`src/rtl/dspi_pkg.sv`:
```
// Shared DSPI encodings: instruction types, control-packet chunk codes,
// packet-type bit positions and the control-node address map.
package dspi_pkg;

  typedef enum logic [2:0] {
    INSTR_IDLE      = 3'd0,
    INSTR_REQUEST   = 3'd2,
    INSTR_LOOKAHEAD = 3'd3,
    INSTR_REWIND    = 3'd5,
    INSTR_RESTART   = 3'd6,
    INSTR_FINISH    = 3'd7
  } instr_e;

  // Absolute control chunk codes (ChunkID MSB = 0)
  localparam int CP_A_EOS                    = 0;
  localparam int CP_A_CTRL_READ_RESPONSE_32b = 1;
  localparam int CP_A_MEM_READ_REQUEST_512b  = 2;
  localparam int CP_A_MEM_READ_RESPONSE_512b = 3;
  localparam int CP_A_MEM_WRITE_512b         = 4;

  // Relative control chunk codes (ChunkID MSB = 1)
  localparam int CP_R_CTRL_READ_REQUEST_32b = 0;
  localparam int CP_R_CTRL_WRITE_32b        = 1;

  localparam int TYPE_DATA_BIT = 0;
  localparam int TYPE_CTRL_BIT = 1;

  localparam logic [11:0] ADDR_CNT_BASE    = 12'h100;
  localparam logic [11:0] ADDR_EOS         = 12'h200;
  localparam logic [11:0] ADDR_STATUS      = 12'h300;

endpackage

```
`src/rtl/dspi_ctrl_regfile.sv`:
```
// Control-node register space: config registers, per-stream packet counters,
// sticky EOS bitmap and status word behind a single-cycle access port.
module dspi_ctrl_regfile
  import dspi_pkg::*;
#(
  parameter int STREAM_ID_NUM   = 16,
  parameter int REG_NUM         = 8,
  parameter int STREAM_ID_WIDTH = $clog2(STREAM_ID_NUM)
) (
  input  logic                       clk,
  input  logic                       srst,
  input  logic                       wr_en_i,
  input  logic [11:0]                addr_i,
  input  logic [31:0]                wdata_i,
  output logic [31:0]                rdata_o,
  input  logic                       inc_en_i,
  input  logic [STREAM_ID_WIDTH-1:0] inc_sid_i,
  input  logic                       eos_set_i,
  input  logic [STREAM_ID_WIDTH-1:0] eos_sid_i,
  input  logic [31:0]                status_i,
  output logic [32*REG_NUM-1:0]      cfg_o
);

  logic [31:0]              cfg_q [REG_NUM];
  logic [31:0]              cnt_q [STREAM_ID_NUM];
  logic [STREAM_ID_NUM-1:0] eos_q;
  logic [STREAM_ID_NUM-1:0] eos_d;

  genvar gi;
  generate
    for (gi = 0; gi < REG_NUM; gi++) begin : g_cfg
      always_ff @(posedge clk) begin
        if (srst) begin
          cfg_q[gi] <= '0;
        end else if (wr_en_i && addr_i == 12'(gi)) begin
          cfg_q[gi] <= wdata_i;
        end
      end
      assign cfg_o[32*gi +: 32] = cfg_q[gi];
    end

    for (gi = 0; gi < STREAM_ID_NUM; gi++) begin : g_cnt
      // Write-clear and increment never coincide: one packet per cycle.
      always_ff @(posedge clk) begin
        if (srst) begin
          cnt_q[gi] <= '0;
        end else if (wr_en_i && addr_i == ADDR_CNT_BASE + 12'(gi)) begin
          cnt_q[gi] <= '0;
        end else if (inc_en_i && inc_sid_i == STREAM_ID_WIDTH'(gi) &&
                     cnt_q[gi] != 32'hFFFF_FFFF) begin
          cnt_q[gi] <= cnt_q[gi] + 32'd1;
        end
      end
    end
  endgenerate

  always_comb begin
    eos_d = eos_q;
    if (eos_set_i) begin
      eos_d[eos_sid_i] = 1'b1;
    end else if (wr_en_i && addr_i == ADDR_EOS) begin
      eos_d = eos_q & ~wdata_i[STREAM_ID_NUM-1:0];
    end
  end

  always_ff @(posedge clk) begin
    if (srst) begin
      eos_q <= '0;
    end else begin
      eos_q <= eos_d;
    end
  end

  // Read returns pre-update state; the caller registers it.
  always_comb begin
    rdata_o = '0;
    for (int i = 0; i < REG_NUM; i++) begin
      if (addr_i == 12'(i)) rdata_o = cfg_q[i];
    end
    for (int i = 0; i < STREAM_ID_NUM; i++) begin
      if (addr_i == ADDR_CNT_BASE + 12'(i)) rdata_o = cnt_q[i];
    end
    if (addr_i == ADDR_EOS)    rdata_o = 32'(eos_q);
    if (addr_i == ADDR_STATUS) rdata_o = status_i;
  end

endmodule

```
`src/rtl/dspi_ctrl_node.sv`:
```
// DSPI pipeline node: one forward and one backward register stage, terminating
// relative control packets addressed to this node (ChannelID selector 0).
module dspi_ctrl_node
  import dspi_pkg::*;
#(
  parameter int DATA_WIDTH                  = 512,
  parameter int STREAM_ID_NUM               = 16,
  parameter int CHUNK_ID_NUM                = 32,
  parameter int CHANNEL_ID_NUM              = 1024,
  parameter int STATE_WIDTH                 = 32,
  parameter int INSTRUCTION_WIDTH           = 3,
  parameter int INSTRUCTION_PARAMETER_WIDTH = 16,
  parameter int REG_NUM                     = 8,
  parameter int STREAM_ID_WIDTH             = $clog2(STREAM_ID_NUM),
  parameter int CHUNK_ID_WIDTH              = $clog2(CHUNK_ID_NUM),
  parameter int CHANNEL_ID_WIDTH            = $clog2(CHANNEL_ID_NUM),
  parameter int NUM_32B_FIELDS              = DATA_WIDTH / 32
) (
  input  logic                                   clk,
  input  logic                                   rstIn,
  output logic                                   rstOut,

  input  logic [DATA_WIDTH-1:0]                  Front_Data,
  input  logic [1:0]                             Front_Type,
  input  logic                                   Front_Last,
  input  logic [STREAM_ID_WIDTH-1:0]             Front_StreamID,
  input  logic [CHUNK_ID_WIDTH-1:0]              Front_ChunkID,
  input  logic [CHANNEL_ID_WIDTH-1:0]            Front_ChannelID,
  input  logic [STATE_WIDTH-1:0]                 Front_State,

  output logic [DATA_WIDTH-1:0]                  Back_Data,
  output logic [1:0]                             Back_Type,
  output logic                                   Back_Last,
  output logic [STREAM_ID_WIDTH-1:0]             Back_StreamID,
  output logic [CHUNK_ID_WIDTH-1:0]              Back_ChunkID,
  output logic [CHANNEL_ID_WIDTH-1:0]            Back_ChannelID,
  output logic [STATE_WIDTH-1:0]                 Back_State,

  input  logic [INSTRUCTION_WIDTH-1:0]           Back_InstructionType,
  input  logic [STREAM_ID_WIDTH-1:0]             Back_InstructionStreamID,
  input  logic [CHANNEL_ID_WIDTH-1:0]            Back_InstructionChannelID,
  input  logic [INSTRUCTION_PARAMETER_WIDTH-1:0] Back_InstructionParameter,

  output logic [INSTRUCTION_WIDTH-1:0]           Front_InstructionType,
  output logic [STREAM_ID_WIDTH-1:0]             Front_InstructionStreamID,
  output logic [CHANNEL_ID_WIDTH-1:0]            Front_InstructionChannelID,
  output logic [INSTRUCTION_PARAMETER_WIDTH-1:0] Front_InstructionParameter,

  output logic [32*REG_NUM-1:0]                  cfgOut,
  input  logic [31:0]                            statusIn
);

  localparam int CLW = CHUNK_ID_WIDTH - 1;

  logic rst_q;

  logic [DATA_WIDTH-1:0]       data_q,  data_d;
  logic [1:0]                  type_q,  type_d;
  logic                        last_q,  last_d;
  logic [STREAM_ID_WIDTH-1:0]  sid_q,   sid_d;
  logic [CHUNK_ID_WIDTH-1:0]   cid_q,   cid_d;
  logic [CHANNEL_ID_WIDTH-1:0] chid_q,  chid_d;
  logic [STATE_WIDTH-1:0]      state_q, state_d;

  logic [INSTRUCTION_WIDTH-1:0]           itype_q;
  logic [STREAM_ID_WIDTH-1:0]             isid_q;
  logic [CHANNEL_ID_WIDTH-1:0]            ichid_q;
  logic [INSTRUCTION_PARAMETER_WIDTH-1:0] iparam_q;

  logic           is_ctrl, is_data, is_rel, consume, is_wr, is_rd, eos_set;
  logic [CLW-1:0] chunk_code;
  logic [31:0]    rdata;

  always_ff @(posedge clk) begin
    rst_q <= rstIn;
  end
  assign rstOut = rst_q;

  // 2'b11 decodes as control; the data bit only counts when control is clear.
  assign is_ctrl    = Front_Type[TYPE_CTRL_BIT];
  assign is_data    = Front_Type[TYPE_DATA_BIT] & ~Front_Type[TYPE_CTRL_BIT];
  assign is_rel     = Front_ChunkID[CHUNK_ID_WIDTH-1];
  assign chunk_code = Front_ChunkID[CLW-1:0];
  assign consume    = is_ctrl & is_rel & (Front_ChannelID == '0);
  assign is_wr      = consume & (chunk_code == CLW'(CP_R_CTRL_WRITE_32b));
  assign is_rd      = consume & (chunk_code == CLW'(CP_R_CTRL_READ_REQUEST_32b));
  assign eos_set    = is_ctrl & ~is_rel & (chunk_code == CLW'(CP_A_EOS));

  dspi_ctrl_regfile #(
    .STREAM_ID_NUM   (STREAM_ID_NUM),
    .REG_NUM         (REG_NUM),
    .STREAM_ID_WIDTH (STREAM_ID_WIDTH)
  ) u_regfile (
    .clk       (clk),
    .srst      (rst_q),
    .wr_en_i   (is_wr),
    .addr_i    (Front_State[11:0]),
    .wdata_i   (Front_Data[31:0]),
    .rdata_o   (rdata),
    .inc_en_i  (is_data),
    .inc_sid_i (Front_StreamID),
    .eos_set_i (eos_set),
    .eos_sid_i (Front_StreamID),
    .status_i  (statusIn),
    .cfg_o     (cfgOut)
  );

  always_comb begin
    data_d  = Front_Data;
    type_d  = Front_Type;
    last_d  = Front_Last;
    sid_d   = Front_StreamID;
    cid_d   = Front_ChunkID;
    chid_d  = Front_ChannelID;
    state_d = Front_State;
    if (consume) begin
      data_d = '0;
      type_d = 2'b00;
      last_d = 1'b0;
      cid_d  = '0;
      chid_d = '0;
      if (is_rd) begin
        data_d = {NUM_32B_FIELDS{rdata}};
        type_d = 2'b10;
        last_d = 1'b1;
        cid_d  = {1'b0, CLW'(CP_A_CTRL_READ_RESPONSE_32b)};
      end
    end else if (is_ctrl && is_rel) begin
      chid_d = Front_ChannelID - CHANNEL_ID_WIDTH'(1);
    end
  end

  always_ff @(posedge clk) begin
    if (rst_q) begin
      data_q   <= '0;
      type_q   <= '0;
      last_q   <= 1'b0;
      sid_q    <= '0;
      cid_q    <= '0;
      chid_q   <= '0;
      state_q  <= '0;
      itype_q  <= INSTRUCTION_WIDTH'(INSTR_IDLE);
      isid_q   <= '0;
      ichid_q  <= '0;
      iparam_q <= '0;
    end else begin
      data_q   <= data_d;
      type_q   <= type_d;
      last_q   <= last_d;
      sid_q    <= sid_d;
      cid_q    <= cid_d;
      chid_q   <= chid_d;
      state_q  <= state_d;
      itype_q  <= Back_InstructionType;
      isid_q   <= Back_InstructionStreamID;
      ichid_q  <= Back_InstructionChannelID;
      iparam_q <= Back_InstructionParameter;
    end
  end

  assign Back_Data      = data_q;
  assign Back_Type      = type_q;
  assign Back_Last      = last_q;
  assign Back_StreamID  = sid_q;
  assign Back_ChunkID   = cid_q;
  assign Back_ChannelID = chid_q;
  assign Back_State     = state_q;

  assign Front_InstructionType      = itype_q;
  assign Front_InstructionStreamID  = isid_q;
  assign Front_InstructionChannelID = ichid_q;
  assign Front_InstructionParameter = iparam_q;

endmodule

```
`config.mk`:
```
export PLATFORM = asap7
export DESIGN_NAME = dspi_ctrl_node
export DESIGN_NICKNAME = d
export VERILOG_FILES = /design/src/rtl/dspi_pkg.sv /design/src/rtl/dspi_ctrl_regfile.sv /design/src/rtl/dspi_ctrl_node.sv
export SDC_FILE = /design/constraint.sdc
export NUM_CORES = 2
export LEC_CHECK = 0
export ABC_AREA = 1
export BUFFER_PORTS_ARGS = -buffer_cell BUFx2_ASAP7_75t_R
export CAP_MARGIN = 10
export CORE_MARGIN = 2.5
export CORE_UTILIZATION = 35
export CORNER = BC
export CTS_BUF_LIST = BUFx4_ASAP7_75t_R BUFx8_ASAP7_75t_R
export CTS_CLUSTER_DIAMETER = 20
export DETAILED_ROUTE_END_ITERATION = 16
export PLACE_DENSITY = 0.66
export SETUP_SLACK_MARGIN = 10.0
export SLEW_MARGIN = 30
export SYNTH_ARGS = -nofsm -noshare
export SYNTH_HDL_FRONTEND = slang
export SYNTH_SLANG_ARGS = --single-unit
```
`constraint.sdc`:
```
# times in ps, capacitances in fF
create_clock -name clk -period 339 [get_ports clk]
set_clock_uncertainty 15 [all_clocks]
set_input_delay 50.85 -clock clk [delete_from_list [all_inputs] [get_ports clk]]
set_output_delay 50.85 -clock clk [all_outputs]
set_load 5 [all_outputs]
```
==> results.cfg <==
[detailed_routing]
routedWlPerCell_um = 4.28
vias = 103000
final_antenna_net_count = 0
routed_wl_mm = 55.7
drc = 0
drt_iter0_drc = 2434
routed_via_density = 7.92
firstDrtPassIters = 8

[timing]
worst_slew_pin_slew_ps = 167
period_minus_slack_ps = 350
finalCritPeriodShare = 1.03
slew_headroom = 0.480
hold_slack_ps = 3.72
rsz0062_at_grt = yes
finalMaxSlewViolations = 0
max_freq_mhz = 2860
worst_slack_ps = -10.7
setup_viol = 47
hold_violations = 0

[logic_synthesis]
syn_area_um2 = 944
async_flop_share = 0
ys.flop_type = DFFHQNx1
ys_ff_latch = 1384
synthXorXnorAreaFrac = 0.0537
yosys_warnings = 1
synthCells = 7392
synth_compound_area_frac = 0.239
synth-simple-area-share = 0.161
synth_seq_area_share = 0.428
synth_cell_types = 38
synthAdderAreaFrac = 0
synth_comb_area_leader = compound AO/OA/AOI/OAI gates
synth_nets = 8025
postSynthAreaPerCell_um2 = 0.128

[power]
power_density_nw_per_um2 = 10300
irDropWorstVdd_v = 0.00546
leakagePower_nw = 911

[critical_path]
start_kind = register
cp.arrival_ps = 424
cp_cell_sequence = NOR2x2 -> AND2x4 -> NAND2x2 -> NOR2x1 -> NAND2x1 -> NOR2x1 -> NAND2x1 -> NOR2x1 -> NAND2x1 -> NOR2x2 -> NAND2x2 -> INVx2 -> AND3x4 -> NAND2x2 -> NAND2x2 -> NAND2x2 -> BUFx4f -> OAI22x1
setup.worst_path.end_class = register
path_max_fanout = 6
critical_path.top_delay_family = simple AND/OR/NAND/NOR gates
slowest_stage = DFFHQNx1
crit_type = reg2reg
slowest_delay_ps = 45
worstPathRequired_ps = 413
cp_num_buf_inv = 2
crit_top_cell = NAND2x2

[clocking]
clockBufferDepth = 4
root_buffer = BUFx8
cts_tree = built
htreeDepth = 4
clock_latency_ps = 101
clk_pin_slew_ps = 13
cts_buffers = 169
cts.sinks = 1384

[finish]
final_util = 0.519
final_cell_mix = BUFx2, INVx1, DFFHQNx1, OAI21x1, NAND2x1
diodes = 0
regArea_um2 = 404
syn2layout_area_growth_pct = 46.9
multi_input_comb_area_um2 = 438
drive_gt1_frac = 0.507
nets = 13000
fill_cells = 11000
final_common_cell = BUFx2

[die]
row_count = 191
ios = 1489
die_x_um = 56.9
start_util = 0.353
dieArea_um2 = 3240
design.core.area_um2 = 2670
die_h_um = 56.9

[global_routing]
grt_max_degree = 53
first_global_vias = 81100
grt_pass1_wl_mm = 65.8
gr-total-overflow = 0
track_usage = 0.181

[flow_run]
max_cap_violations = 0

[placement]
dp_hpwl_mm = 40.6
globalplace.congestion = 0.750
port_buffers = 1488

[worst_hold_path]
min-delay-path-class = in2reg

[status]
violations = negative setup slack
status = finished, violations left
-- Yosys cell counts, types with 8 or more instances --
| cell | number | area share |
|---|---|---|
| NOR2x1 | 263 | 0.024 |
| OR3x1 | 14 | 0.0013 |
| AND5x1 | 34 | 0.0042 |
| OAI21x1 | 720 | 0.089 |
| OR2x2 | 19 | 0.0018 |
| AOI22x1 | 171 | 0.026 |
| OA21x2 | 101 | 0.011 |
| AND4x1 | 86 | 0.0093 |
| INVx1 | 1863 | 0.086 |
| NOR3x1 | 17 | 0.0029 |
| AO21x1 | 139 | 0.013 |
| NAND2x1 | 645 | 0.060 |
| NAND2x2 | 8 | 0.0012 |
| OR5x1 | 35 | 0.0043 |
| AO22x1 | 293 | 0.041 |
| OAI22x1 | 164 | 0.025 |
| INVx2 | 18 | 0.0011 |
| AND3x1 | 160 | 0.015 |
| AO32x1 | 161 | 0.020 |
| NOR2x2 | 8 | 0.0012 |
| OA22x2 | 41 | 0.0063 |
| DFFHQNx1 | 1384 | 0.43 |
| BUFx6f | 23 | 0.0036 |
| BUFx2 | 235 | 0.018 |
| AND2x2 | 225 | 0.021 |
| NAND3x1 | 63 | 0.011 |
| BUFx4f | 12 | 0.0015 |
| XNOR2x2 | 15 | 0.0025 |
| XOR2x2 | 301 | 0.051 |
| OR4x1 | 22 | 0.0024 |
| AOI21x1 | 52 | 0.0064 |
| BUFx3 | 80 | 0.0074 |
-- path summary, 6_finish.rpt --
| path | endpoint | depth (start not counted) | slack, ps | startpoint |
|---|---|---|---|---|
| worst max-delay path | u_regfile.cnt_q[0][197] | 18 | -11 | u_regfile.cnt_q[0][193] |
| worst min register to register | u_regfile.cnt_q[1][174] | 1 | 20 | u_regfile.cnt_q[1][174] |
| worst max register to register | u_regfile.cnt_q[0][197] | 18 | -11 | u_regfile.cnt_q[0][193] |
| worst min-delay path | Back_Data[88] | 7 | 4 | Front_Data[88] |
-- worst min-delay path: cells and delay by family --
| family | cells | cell delay [ps] |
|---|---|---|
| buffers and inverters | 6 | 71 |
| AO/OA/AOI/OAI | 1 | 6 |
-- state kept, by name (all words and copies together) (netlist names), 2 cells and up --
signal                      flops
Front_InstructionStreamID       4
Front_InstructionChannelID     10
Back_State                     32
u_regfile.cfg_q               256
Back_ChannelID                 10
u_regfile.eos_q                16
Back_Type                       2
Front_InstructionParameter     16
u_regfile.cnt_q               512
Front_InstructionType           3
Back_ChunkID                    5
Back_Data                     512
Back_StreamID                   4
-- cell type report --
class                      count  share of cell area
clock buffer                 268              0.0307
clock inverter                22             0.00136
inverter                    1883              0.0599
multi-input combinational   3775               0.316
sequential                  1384               0.291
tap                          575              0.0121
timing repair buffer        5121               0.289
-- logic make-up (layout without fill, tap and decap cells) --
family                 count (synthesis)  count (layout)
AO/OA/AOI/OAI                       1850            1850
XOR/XNOR                             316             316
buffers and inverters               2233            7294
AND/OR/NAND/NOR                     1609            1609
flip-flops                          1384            1384
-- power by group --
part           internal [W]  switching, W
clock               0.00320       0.00250
sequential          0.00626     0.0000812
combinational       0.00103       0.00115
total                0.0105       0.00373
-- metal layers --
layer	global-route usage	part of all wire	up-vias	routed length (um)
M7	0.000714	0.0015	-	86
M1	-	-	33500	-
M3	0.336	0.42	12900	23600
M4	0.131	0.20	3254	11200
M5	0.103	0.11	192	6130
M6	0.00352	0.0041	32	227
M2	0.324	0.26	53300	14400
-- metrics by stage --
step                      power [W]  cells  TNS, ps  setup slack, ps  instance area [um^2]
final                        0.0142  13000     -275            -10.7                  1390
after global routing         0.0143  13000     -352            -11.9                  1390
after CTS                    0.0137  12100        0             3.27                  1310
after detailed placement    0.00779   9734   -17778            -39.7                  1110
after global placement      0.00779   9734   -19501            -40.1                  1110
after floorplan             0.00720   7392     -168            -2.30                   953
-- what timing repair did --
item / 4_1_cts / 5_1_grt
cloned: 5 / 12
hold endpoints to repair: 871 / 755
setup endpoints to repair: 243 / 411
setup buffers: 34 / 94
gates resized for setup: 60 / 103
pin swaps: 39 / 87
hold buffers: 2015 / 845
No activity file was read; power rests on OpenSTA's default activity.
